## config.mk

```make
export PLATFORM = asap7
export DESIGN_NAME = xadc_drp_responder_flat
export DESIGN_NICKNAME = d
export VERILOG_FILES = /design/src/rtl/xadc_pkg.sv /design/src/rtl/xadc_drp_responder_if.sv /design/src/rtl/xadc_drp_responder_conv_seq.sv /design/src/rtl/xadc_drp_responder.sv /design/src/flat_wrapper.sv
export SDC_FILE = /design/constraint.sdc
export NUM_CORES = 1
export LEC_CHECK = 0
export BUFFER_PORTS_ARGS = -buffer_cell BUFx3_ASAP7_75t_R
export CORE_MARGIN = 1
export CORE_UTILIZATION = 45
export CORNER = BC
export CTS_BUF_LIST = BUFx4_ASAP7_75t_R BUFx8_ASAP7_75t_R
export DETAILED_ROUTE_END_ITERATION = 12
export GPL_TIMING_DRIVEN = 0
export PLACE_DENSITY = 0.69
export SETUP_SLACK_MARGIN = 15.0
export SYNTH_ARGS = -nofsm -noshare
export SYNTH_HDL_FRONTEND = slang
export SYNTH_SLANG_ARGS = --single-unit
```

## constraint.sdc

```tcl
# times in ps, capacitances in fF
create_clock -name clk -period 660 [get_ports clk]
set_clock_uncertainty 20 [all_clocks]
set_input_delay 165 -clock clk [delete_from_list [all_inputs] [get_ports clk]]
set_output_delay 165 -clock clk [all_outputs]
set_load 2 [all_outputs]
```

## src/rtl/xadc_pkg.sv

```systemverilog
// Shared constants, types and FSM states for the XADC DRP responder emulation.
package xadc_pkg;

    localparam int unsigned ADDR_W         = 7;
    localparam int unsigned DATA_W         = 16;
    localparam int unsigned SAMPLE_W       = 12;
    localparam int unsigned CH_W           = 5;
    localparam int unsigned SEQ_W          = 4;
    localparam int unsigned CNT_W          = 8;
    localparam int unsigned LAT_W          = 4;
    localparam int unsigned CFG0_CH_LSB    = 0;
    localparam int unsigned CFG0_EVENT_BIT = 9;
    localparam int unsigned CFG1_SEQ_LSB   = 12;

    localparam logic [ADDR_W-1:0] ADDR_RESULT_BASE = 7'h00;
    localparam logic [ADDR_W-1:0] ADDR_CFG0        = 7'h40;
    localparam logic [ADDR_W-1:0] ADDR_CFG1        = 7'h41;

    localparam logic [SEQ_W-1:0] SEQ_SINGLE = 4'h3;
    localparam logic [SEQ_W-1:0] SEQ_CONT   = 4'h2;

    typedef enum logic [1:0] {IDLE, CONV, DONE} seq_state_e;

    typedef struct packed {
        logic              wr;
        logic [ADDR_W-1:0] addr;
        logic [DATA_W-1:0] data;
    } drp_req_t;

endpackage

```

## src/rtl/xadc_drp_responder_if.sv

```systemverilog
// DRP bus between the requesting bridge (master) and the XADC responder (slave).
interface xadc_drp_responder_if;
    import xadc_pkg::*;

    logic [ADDR_W-1:0] DADDR;
    logic              DEN;
    logic              DWE;
    logic [DATA_W-1:0] DI;
    logic [DATA_W-1:0] DO;
    logic              DRDY;

    modport master (output DADDR, DEN, DWE, DI, input DO, DRDY);
    modport slave  (input DADDR, DEN, DWE, DI, output DO, DRDY);
endinterface

```

## src/rtl/xadc_drp_responder_conv_seq.sv

```systemverilog
// Conversion sequencer: IDLE/CONV/DONE FSM, BUSY counter and channel pointer.
module xadc_conv_seq
    import xadc_pkg::*;
#(
    parameter int unsigned NUM_CH      = 4,
    parameter int unsigned CONV_CYCLES = 26
) (
    input  logic             clk,
    input  logic             rst_n,
    input  logic [CH_W-1:0]  sel,
    input  logic             event_mode,
    input  logic [SEQ_W-1:0] seq,
    input  logic             convst,
    output logic             busy,
    output logic             eoc,
    output logic             eos,
    output logic [CH_W-1:0]  channel,
    output logic             res_we
);

    seq_state_e       state_q, state_d;
    logic [CNT_W-1:0] cnt_q, cnt_d;
    logic [CH_W-1:0]  pos_q, pos_d, cur_pos, channel_d;
    logic [SEQ_W-1:0] seq_q;
    logic             convst_q, last_q, last_d, valid_q, valid_d;
    logic             start;

    always_ff @(posedge clk or negedge rst_n) begin
        if (!rst_n) begin
            state_q  <= IDLE;
            cnt_q    <= '0;
            pos_q    <= '0;
            seq_q    <= '0;
            convst_q <= 1'b0;
            last_q   <= 1'b0;
            valid_q  <= 1'b0;
            channel  <= '0;
            busy     <= 1'b0;
            eoc      <= 1'b0;
            eos      <= 1'b0;
            res_we   <= 1'b0;
        end else begin
            state_q  <= state_d;
            cnt_q    <= cnt_d;
            pos_q    <= pos_d;
            seq_q    <= seq;
            convst_q <= convst;
            last_q   <= last_d;
            valid_q  <= valid_d;
            channel  <= channel_d;
            busy     <= (state_d == CONV);
            eoc      <= (state_d == DONE);
            eos      <= (state_d == DONE) && last_d;
            res_we   <= (state_d == DONE) && valid_d;
        end
    end

    // Any SEQ change rewinds the continuous sequence to channel 0.
    always_comb begin
        state_d   = state_q;
        cnt_d     = cnt_q;
        last_d    = last_q;
        valid_d   = valid_q;
        channel_d = channel;
        cur_pos   = (seq != seq_q) ? '0 : pos_q;
        pos_d     = cur_pos;
        start     = ((seq == SEQ_SINGLE) || (seq == SEQ_CONT)) &&
                    (event_mode ? (convst && !convst_q) : 1'b1);
        case (state_q)
            IDLE: begin
                if (start) begin
                    state_d = CONV;
                    cnt_d   = CNT_W'(CONV_CYCLES - 1);
                    if (seq == SEQ_SINGLE) begin
                        channel_d = sel;
                        last_d    = 1'b1;
                    end else begin
                        channel_d = cur_pos;
                        last_d    = (cur_pos == CH_W'(NUM_CH - 1));
                        pos_d     = last_d ? '0 : CH_W'(cur_pos + 1'b1);
                    end
                    valid_d = (channel_d < CH_W'(NUM_CH));
                end
            end
            CONV: begin
                if (cnt_q == '0) state_d = DONE;
                else             cnt_d   = CNT_W'(cnt_q - 1'b1);
            end
            DONE:    state_d = IDLE;
            default: state_d = IDLE;
        endcase
    end

endmodule

```

## src/rtl/xadc_drp_responder.sv

```systemverilog
// XADC primitive stand-in: DRP front-end and register file around the conversion sequencer.
module xadc_drp_responder
    import xadc_pkg::*;
#(
    parameter int unsigned NUM_CH      = 4,
    parameter int unsigned DRP_LATENCY = 2,
    parameter int unsigned CONV_CYCLES = 26,
    parameter logic [15:0] CFG1_RST    = 16'h0000
) (
    input  logic                         clk,
    input  logic                         rst_n,
    xadc_drp_responder_if.slave          drp,
    input  logic                         CONVST,
    input  logic [NUM_CH*SAMPLE_W-1:0]   sample_in,
    output logic                         BUSY,
    output logic [CH_W-1:0]              CHANNEL,
    output logic                         EOC,
    output logic                         EOS,
    output logic [CH_W-1:0]              MUXADDR,
    output logic                         drp_err
);

    logic [LAT_W-1:0]    lat_q, lat_d;
    drp_req_t            req_q, cur_req;
    logic [DATA_W-1:0]   rdata_q, live_rdata, cur_rdata;
    logic [DATA_W-1:0]   cfg0_q, cfg1_q;
    logic [SAMPLE_W-1:0] result_q [NUM_CH];
    logic                accept, finish, res_we;

    assign MUXADDR = '0;

    // Live read mux; results reflect the value before any same-cycle EOC update.
    always_comb begin
        live_rdata = '0;
        if (drp.DADDR == ADDR_CFG0)      live_rdata = cfg0_q;
        else if (drp.DADDR == ADDR_CFG1) live_rdata = cfg1_q;
        else begin
            for (int n = 0; n < NUM_CH; n++) begin
                if (drp.DADDR == ADDR_W'(ADDR_RESULT_BASE + ADDR_W'(n)))
                    live_rdata = {result_q[n], 4'h0};
            end
        end
    end

    // Counter holds DRP_LATENCY..1 while pending; the edge reaching 1 raises DRDY.
    always_comb begin
        accept    = drp.DEN && (lat_q == '0);
        lat_d     = (lat_q != '0) ? LAT_W'(lat_q - 1'b1) : '0;
        if (accept) lat_d = LAT_W'(DRP_LATENCY);
        cur_req   = (lat_q == '0) ? {drp.DWE, drp.DADDR, drp.DI} : req_q;
        cur_rdata = (lat_q == '0) ? live_rdata : rdata_q;
        finish    = (lat_d == LAT_W'(1));
    end

    always_ff @(posedge clk or negedge rst_n) begin
        if (!rst_n) begin
            lat_q    <= '0;
            req_q    <= '0;
            rdata_q  <= '0;
            cfg0_q   <= '0;
            cfg1_q   <= CFG1_RST;
            drp.DO   <= '0;
            drp.DRDY <= 1'b0;
            drp_err  <= 1'b0;
        end else begin
            lat_q    <= lat_d;
            drp.DRDY <= finish;
            drp.DO   <= (finish && !cur_req.wr) ? cur_rdata : '0;
            if (drp.DEN && (lat_q != '0)) drp_err <= 1'b1;
            if (accept) begin
                req_q   <= cur_req;
                rdata_q <= live_rdata;
            end
            if (finish && cur_req.wr) begin
                if (cur_req.addr == ADDR_CFG0) cfg0_q <= cur_req.data;
                if (cur_req.addr == ADDR_CFG1) cfg1_q <= cur_req.data;
            end
        end
    end

    always_ff @(posedge clk or negedge rst_n) begin
        if (!rst_n) begin
            for (int n = 0; n < NUM_CH; n++) result_q[n] <= '0;
        end else begin
            for (int n = 0; n < NUM_CH; n++) begin
                if (res_we && (CHANNEL == CH_W'(n)))
                    result_q[n] <= sample_in[n*SAMPLE_W +: SAMPLE_W];
            end
        end
    end

    xadc_conv_seq #(
        .NUM_CH      (NUM_CH),
        .CONV_CYCLES (CONV_CYCLES)
    ) u_seq (
        .clk        (clk),
        .rst_n      (rst_n),
        .sel        (cfg0_q[CFG0_CH_LSB +: CH_W]),
        .event_mode (cfg0_q[CFG0_EVENT_BIT]),
        .seq        (cfg1_q[CFG1_SEQ_LSB +: SEQ_W]),
        .convst     (CONVST),
        .busy       (BUSY),
        .eoc        (EOC),
        .eos        (EOS),
        .channel    (CHANNEL),
        .res_we     (res_we)
    );

endmodule

```

## src/flat_wrapper.sv

```systemverilog
// flat-port wrapper written by rule: the top's interface ports become plain ports
module xadc_drp_responder_flat import xadc_pkg::*;
#(
    parameter int unsigned NUM_CH      = 4,
    parameter int unsigned DRP_LATENCY = 2,
    parameter int unsigned CONV_CYCLES = 26,
    parameter logic [15:0] CFG1_RST    = 16'h0000
)
  (clk, rst_n, CONVST, sample_in, BUSY, CHANNEL, EOC, EOS, MUXADDR, drp_err, drp_DADDR, drp_DEN, drp_DWE, drp_DI, drp_DO, drp_DRDY);
  xadc_drp_responder_if drp_i ();
  input  logic clk;
  input  logic rst_n;
  input  logic CONVST;
  input  logic [NUM_CH*SAMPLE_W-1:0] sample_in;
  output logic BUSY;
  output logic [CH_W-1:0] CHANNEL;
  output logic EOC;
  output logic EOS;
  output logic [CH_W-1:0] MUXADDR;
  output logic drp_err;
  input wire logic [$bits(drp_i.DADDR)-1:0] drp_DADDR;
  input wire logic [$bits(drp_i.DEN)-1:0] drp_DEN;
  input wire logic [$bits(drp_i.DWE)-1:0] drp_DWE;
  input wire logic [$bits(drp_i.DI)-1:0] drp_DI;
  output wire logic [$bits(drp_i.DO)-1:0] drp_DO;
  output wire logic [$bits(drp_i.DRDY)-1:0] drp_DRDY;
  assign drp_i.DADDR = drp_DADDR;
  assign drp_i.DEN = drp_DEN;
  assign drp_i.DWE = drp_DWE;
  assign drp_i.DI = drp_DI;
  assign drp_DO = drp_i.DO;
  assign drp_DRDY = drp_i.DRDY;
  xadc_drp_responder #(.NUM_CH(NUM_CH), .DRP_LATENCY(DRP_LATENCY), .CONV_CYCLES(CONV_CYCLES), .CFG1_RST(CFG1_RST)) u_core (.clk(clk), .rst_n(rst_n), .drp(drp_i), .CONVST(CONVST), .sample_in(sample_in), .BUSY(BUSY), .CHANNEL(CHANNEL), .EOC(EOC), .EOS(EOS), .MUXADDR(MUXADDR), .drp_err(drp_err));
endmodule
```

==> results.sh, run 1 <==
export IMPL_swShare_pct=37.9
export IMPL_io_pins=107
export IMPL_synth_seq_area_share_pct=55.4
export IMPL_cts_setup_buffers=0
export IMPL_slew_headroom_pct=63.5
export IMPL_clk_pin_slew_ps=15
export IMPL_max_clock_freq_ghz=2.94
export IMPL_cp_arrival_ps=155
export IMPL_path_class="flop to output port"
export IMPL_die_area_um2=329
export IMPL_drc=0
export IMPL_dieWidth_um=18.1
export IMPL_fill_cells=1363
export IMPL_power_frac_comb_pct=38.2
export IMPL_min_period_ps=340
export IMPL_clk_latency_ps=61
export IMPL_slowest_stage="DFFASRHQNx1"
export IMPL_hold_ws_ps=17.1
export IMPL_syn_avg_cell_area_um2=0.163
export IMPL_initial_core_util_pct=45.7
export IMPL_ant_nets=0
export IMPL_finalHoldViolCount=0
export IMPL_cp_slowest_stage_delay_ps=57
export IMPL_finish_instance_area_um2=143
export IMPL_finalSetupViolations=0
export IMPL_netlist_area_leader_share_pct=55.4
export IMPL_ys_warn_count=1
export IMPL_gp_congestion=0.579
export IMPL_ctsResizeCount=0
export IMPL_tns_ps=0
export IMPL_power_mw=1.38
export IMPL_grt_use_total_pct=9.36
export IMPL_dr_pass1_iters=4
export IMPL_power_density_nw_per_um2=9670
export IMPL_pwr_share_seq_pct=40.6
export IMPL_layout_drive_gt1_share_pct=33.3
export IMPL_cts_sinks=171
export IMPL_synth_async_reset_ratio_pct=100
export IMPL_netSwitchingPower_uw=523
export IMPL_viasPerCell=6.91
export IMPL_setup_slack_ps=320
export IMPL_start_kind="flop"
export IMPL_ys_types=38
export IMPL_cp_required_ps=475
export IMPL_synth_seq_cells=171
export IMPL_postCtsHoldBufs=0
export IMPL_antennaDiodeCount=0
export IMPL_numCtsBuffers=17
export IMPL_area_growth_pct=21.9
export IMPL_rsz0062_at_grt="false"
export IMPL_cts_htree_levels=4
export IMPL_r2r_end="u_core.cfg1_q[7]$_DFFE_PN0P_"
export IMPL_r2r_setup_slack_ps=423
export IMPL_wl_mm=2.48
export IMPL_vdd_drop_max_uv=5350
export IMPL_nets=1087
export IMPL_clockRootBuffer="BUFx4"
export IMPL_syn_inst=716
export IMPL_first_global_vias=7167
export IMPL_crit_chain="INVx1 -> BUFx3"
export IMPL_drt_iter0_markers=209
export IMPL_core_um2=256
export IMPL_crit_fanout=5
export IMPL_p_leak_nw=67.5
export IMPL_synth_most_common_cell="DFFASRHQNx1"
export IMPL_cts_max_path_buffers=2
export IMPL_end_kind="output port"
export IMPL_hold_depth=1
export IMPL_min_path_type="flop to flop"
export IMPL_rows=59
export IMPL_status="finished, final reports clean"
export IMPL_yosysTopAreaCell="DFFASRHQNx1"
export IMPL_yosys_top_cells_area="DFFASRHQNx1 55%, NAND2x1 7.4%, OA21x2 7.3%"
export IMPL_grt_pass1_wl_mm=3.82
export IMPL_p_int_uw=857
export IMPL_cts_tree="done"
export IMPL_reg2reg_depth=6
export IMPL_vias=7896
export IMPL_post_dp_hpwl_mm=1.86
export IMPL_wire_per_inst_um=2.17
export IMPL_overflow=0
export IMPL_drv_cap=0
export IMPL_worst_pin_slew_ps=117
export IMPL_min_to="u_core.u_seq.last_q$_DFF_PN0_"
export IMPL_maxSlewViolCount=0
export IMPL_io_buffers=100
export IMPL_placed_area_um2=138
export IMPL_pre_cts_ws_ps=283
export IMPL_grt_max_degree=62
export IMPL_clockPowerShare_pct=21.3
export IMPL_fp_dieH_um=18.1
export IMPL_timing_rr_start="u_core.lat_q[1]$_DFF_PN0_"
export IMPL_period_share_pct=51.5
export IMPL_synthFlopType="DFFASRHQNx1"
export IMPL_syn_cell_area_um2=117
export IMPL_min_delay_start="u_core.u_seq.last_q$_DFF_PN0_"
export IMPL_synthTopCellsByCount="171 x DFFASRHQNx1, 99 x NAND2x1, 84 x OA21x2"
-- stage by stage --
step	std cells	utilization [%]
floorplan	890	-
global placement	1108	53.4
detailed placement	1110	53.6
CTS	1142	55.7
global route	1142	55.7
finish	1142	55.7
-- placed cells by master, fill, tap and decap left out, drive strengths merged, types with 15 or more instances in the layout --
| master | netlist | routed |
|---|---|---|
| AND3 | 15 | 15 |
| AO21 | 48 | 48 |
| AOI21 | 39 | 39 |
| BUF | 47 | 167 |
| DFFASRHQN | 171 | 171 |
| INV | 44 | 54 |
| NAND2 | 99 | 99 |
| NOR2 | 42 | 42 |
| OA21 | 84 | 84 |
| OR2 | 17 | 17 |
| TIEHI | 1 | 171 |
-- critical path, delay by kind of cell (launching register included) --
kind                   cells  cell delay [ps]
DFF                        1               57
buffers and inverters      2               37
-- metal layers --
layer  wire (µm)  vias to the layer above  track usage (%)
M1             -                     2868                -
M2           927                     4454             22.4
M3          1230                      500             18.8
M4           247                       74             2.48
M5            75                        0             2.44
M6             0                        0                0
M7             0                        -                0
-- state kept, by name (all words and copies together) (netlist names), 5 cells and up --
signal	count
u_core.u_seq.pos_q	5
u_core.result_q	48
u_core.u_seq.channel	5
u_core.drp.DO	16
u_core.u_seq.cnt_q	8
u_core.rdata_q	16
u_core.cfg0_q	16
u_core.req_q	24
u_core.cfg1_q	16
-- cell families (layout without fill, tap and decap cells) --
kind of cell,after synthesis,after routing,synth area share (%)
other cells,2,176,0.0747
simple gates,223,223,17.2
buf+inv,91,225,5.18
flops,171,171,55.4
compound gates,220,220,20.9
xor+xnor,9,9,1.25
-- power by group through the flow --
stage	combinational [mW]	sequential [mW]	clock, mW
2_1_floorplan	0.418	0.555	0
3_3_place_gp	0.522	0.568	0
3_5_place_dp	0.527	0.568	0
4_1_cts	0.529	0.560	0.296
5_1_grt	0.552	0.566	0.306
6_report	0.527	0.560	0.293
-- area by class of cell --
class,count,area (µm²),area share (%)
clock inverter,14,2.16,1.51
inverter,44,1.97,1.38
multi-input combinational,452,46.1,32.3
buffer,47,4.10,2.87
sequential,171,64.8,45.4
tap,118,3.44,2.41
tie,176,7.70,5.39
clock buffer,18,3.08,2.16
timing repair buffer,102,9.40,6.59
-- worst max-delay path by stage --
stage / startpoint / endpoint / depth (start not counted)
floorplan: drp_DADDR[6] / u_core.rdata_q[6]$_DFFE_PN0P_ / 6
global placement: drp_DADDR[5] / u_core.rdata_q[10]$_DFFE_PN0P_ / 7
detailed placement: drp_DADDR[5] / u_core.rdata_q[7]$_DFFE_PN0P_ / 7
CTS: u_core.u_seq.eoc$_DFF_PN0_ / EOC / 2
global route: u_core.u_seq.state_q[0]$_DFF_PN0_ / BUSY / 2
finish: u_core.u_seq.state_q[0]$_DFF_PN0_ / BUSY / 2
Note: power is estimated with default switching activity, not from simulation.
==> run 2: changes to the inputs <==
- clock period: 660 -> 320 ps (I/O delays scaled with it)
==> results.sh, run 2 (same netlist as run 1, synthesis figures left out) <==
export IMPL_r2r_end="u_core.cfg1_q[7]$_DFFE_PN0P_"
export IMPL_gp_congestion=0.579
export IMPL_grt_max_degree=62
export IMPL_wire_per_inst_um=2.17
export IMPL_dr_pass1_iters=4
export IMPL_multi_input_area_um2=46.1
export IMPL_finalSetupViolations=0
export IMPL_power_frac_comb_pct=38.2
export IMPL_cp_num_cells=2
export IMPL_start_kind="flop"
export IMPL_rsz0062_at_grt="false"
export IMPL_wl_m4_um=252
export IMPL_min_period_ps=255
export IMPL_crit_path_end="BUSY"
export IMPL_layout_drive_gt1_share_pct=33.4
export IMPL_cp_slowest_stage_delay_ps=57
export IMPL_largest_reg_flops=48
export IMPL_period_share_pct=79.8
export IMPL_clk_pin_slew_ps=17
export IMPL_clockRootBuffer="BUFx4"
export IMPL_max_clock_freq_ghz=3.92
export IMPL_reg_top3="u_core.result_q (48), u_core.req_q (24)"
export IMPL_p_int_mw=1.77
export IMPL_status="finished, final reports clean"
export IMPL_dieWidth_um=18.1
export IMPL_netSwitchingPower_mw=1.08
export IMPL_largest_register="u_core.result_q"
export IMPL_overflow=0
export IMPL_maxSlewViolCount=0
export IMPL_io_buffers=100
export IMPL_layout_common_cells="171 x DFFASRHQNx1, 171 x TIEHIx1, 111 x BUFx3, 99 x NAND2x1, 84 x OA21x2"
export IMPL_cts_sinks=171
export IMPL_io_pins=107
export IMPL_drt_m2_wl_um=923
export IMPL_ant_nets=0
export IMPL_antennaDiodeCount=0
export IMPL_area_growth_pct=22.0
export IMPL_numCtsBuffers=17
export IMPL_cts_tree="done"
export IMPL_r2r_setup_slack_ps=82
export IMPL_fp_dieH_um=18.1
export IMPL_vdd_drop_max_uv=11000
export IMPL_slowest_stage="DFFASRHQNx1"
export IMPL_end_kind="output port"
export IMPL_viasPerCell=6.93
export IMPL_first_global_vias=7180
export IMPL_wl_mm=2.48
export IMPL_p_leak_nw=67.5
export IMPL_initial_core_util_pct=45.7
export IMPL_critPathLaunch="u_core.u_seq.state_q[0]$_DFF_PN0_"
export IMPL_cp_arrival_ps=155
export IMPL_fin_util_pct=55.7
export IMPL_critPathBufInv=2
export IMPL_drt_iter0_markers=229
export IMPL_post_dp_hpwl_mm=1.86
export IMPL_worst_pin_slew_ps=121
export IMPL_path_class="flop to output port"
export IMPL_fill_cells=1363
export IMPL_tns_ps=0
export IMPL_pwr_share_seq_pct=40.6
export IMPL_drc=0
export IMPL_cp_required_ps=220
export IMPL_ctsResizeCount=0
export IMPL_min_path_type="primary input to asynchronous set/reset pin"
export IMPL_register_area_um2=64.8
export IMPL_swShare_pct=37.9
export IMPL_clockPowerShare_pct=21.3
export IMPL_clk_latency_ps=61
export IMPL_core_um2=256
export IMPL_die_area_um2=329
export IMPL_finalHoldViolCount=0
export IMPL_vias=7925
export IMPL_drv_cap=0
export IMPL_grt_pass1_wl_mm=3.82
export IMPL_crit_chain="INVx1 -> BUFx3"
export IMPL_timing_rr_start="u_core.lat_q[1]$_DFF_PN0_"
export IMPL_power_density_nw_per_um2=19900
export IMPL_critPathTopFamily="flip-flops"
export IMPL_crit_fanout=5
export IMPL_slew_headroom_pct=62.3
export IMPL_grt_use_total_pct=9.36
export IMPL_wl_m3_mm=1.23
export IMPL_rows=59
export IMPL_cts_max_path_buffers=2
export IMPL_cts_htree_levels=4
export IMPL_reg2reg_depth=6
export IMPL_nets=1088
[run 2: cell types whose count changed in the layout (fill, tap and decap cells not counted)]
cell and change:
BUFx2 +1
[run 2: per-layer routing]
metal  vias to the layer above  global-route usage [%]  part of all wire (%)
M1                        2869                       -                     -
M2                        4447                    22.4                    37
M3                         529                    18.8                    50
M4                          78                    2.50                    10
M5                           2                    2.44                   3.0
M6                           0                       0                     0
M7                           -                       0                     0
[run 2: repair_timing]
action	in CTS	in global routing
endpoints found under the hold margin	1	0
hold buffers	1	0
setup buffers	0	0
[run 2: power by group through the flow]
stage,registers [mW],clock network (mW),logic (mW)
2_1_floorplan,1.15,0,0.862
3_3_place_gp,1.17,0,1.08
3_5_place_dp,1.17,0,1.09
4_1_cts,1.15,0.610,1.09
5_1_grt,1.17,0.632,1.14
6_report,1.15,0.605,1.09
[run 2: worst min path at each step]
stage / start / endpoint / slack, ps / depth (start not counted)
6_report: rst_n / u_core.result_q[29]$_DFFE_PN0P_ / 9 / 1
5_1_grt: drp_DWE / u_core.req_q[23]$_DFFE_PN0P_ / 6 / 2
4_1_cts: drp_DWE / u_core.req_q[23]$_DFFE_PN0P_ / 9 / 2
3_5_place_dp: u_core.u_seq.last_q$_DFF_PN0_ / u_core.u_seq.last_q$_DFF_PN0_ / 16 / 1
3_3_place_gp: u_core.u_seq.last_q$_DFF_PN0_ / u_core.u_seq.last_q$_DFF_PN0_ / 17 / 1
2_1_floorplan: u_core.u_seq.last_q$_DFF_PN0_ / u_core.u_seq.last_q$_DFF_PN0_ / 15 / 1
[run 2: through the flow]
step	hold slack, ps	power, mW	instances	area, µm²	setup slack (ps)
2_1_floorplan	15.3	2.01	890	125	66.7
3_3_place_gp	16.9	2.25	1108	137	28.3
3_5_place_dp	16.3	2.26	1110	138	28.1
4_1_cts	8.63	2.85	1143	143	63.2
5_1_grt	6.48	2.94	1143	143	57.5
6_report	8.53	2.85	1143	143	64.8
[run 2: final cells by class]
class,instances,area share (%)
inverter,44,1.38
buffer,47,2.87
clock buffer,18,2.15
timing repair buffer,103,6.64
clock inverter,14,1.51
multi-input combinational,452,32.3
sequential,171,45.4
tap,118,2.41
tie,176,5.39
[run 2: worst reg2reg max path, stage by stage (launching register included)]
cell         delay (ps)
DFFASRHQNx1          57
AND4x1               32
AND2x2               21
OR4x2                40
BUFx6f               22
NAND2x1              14
OA21x2               17
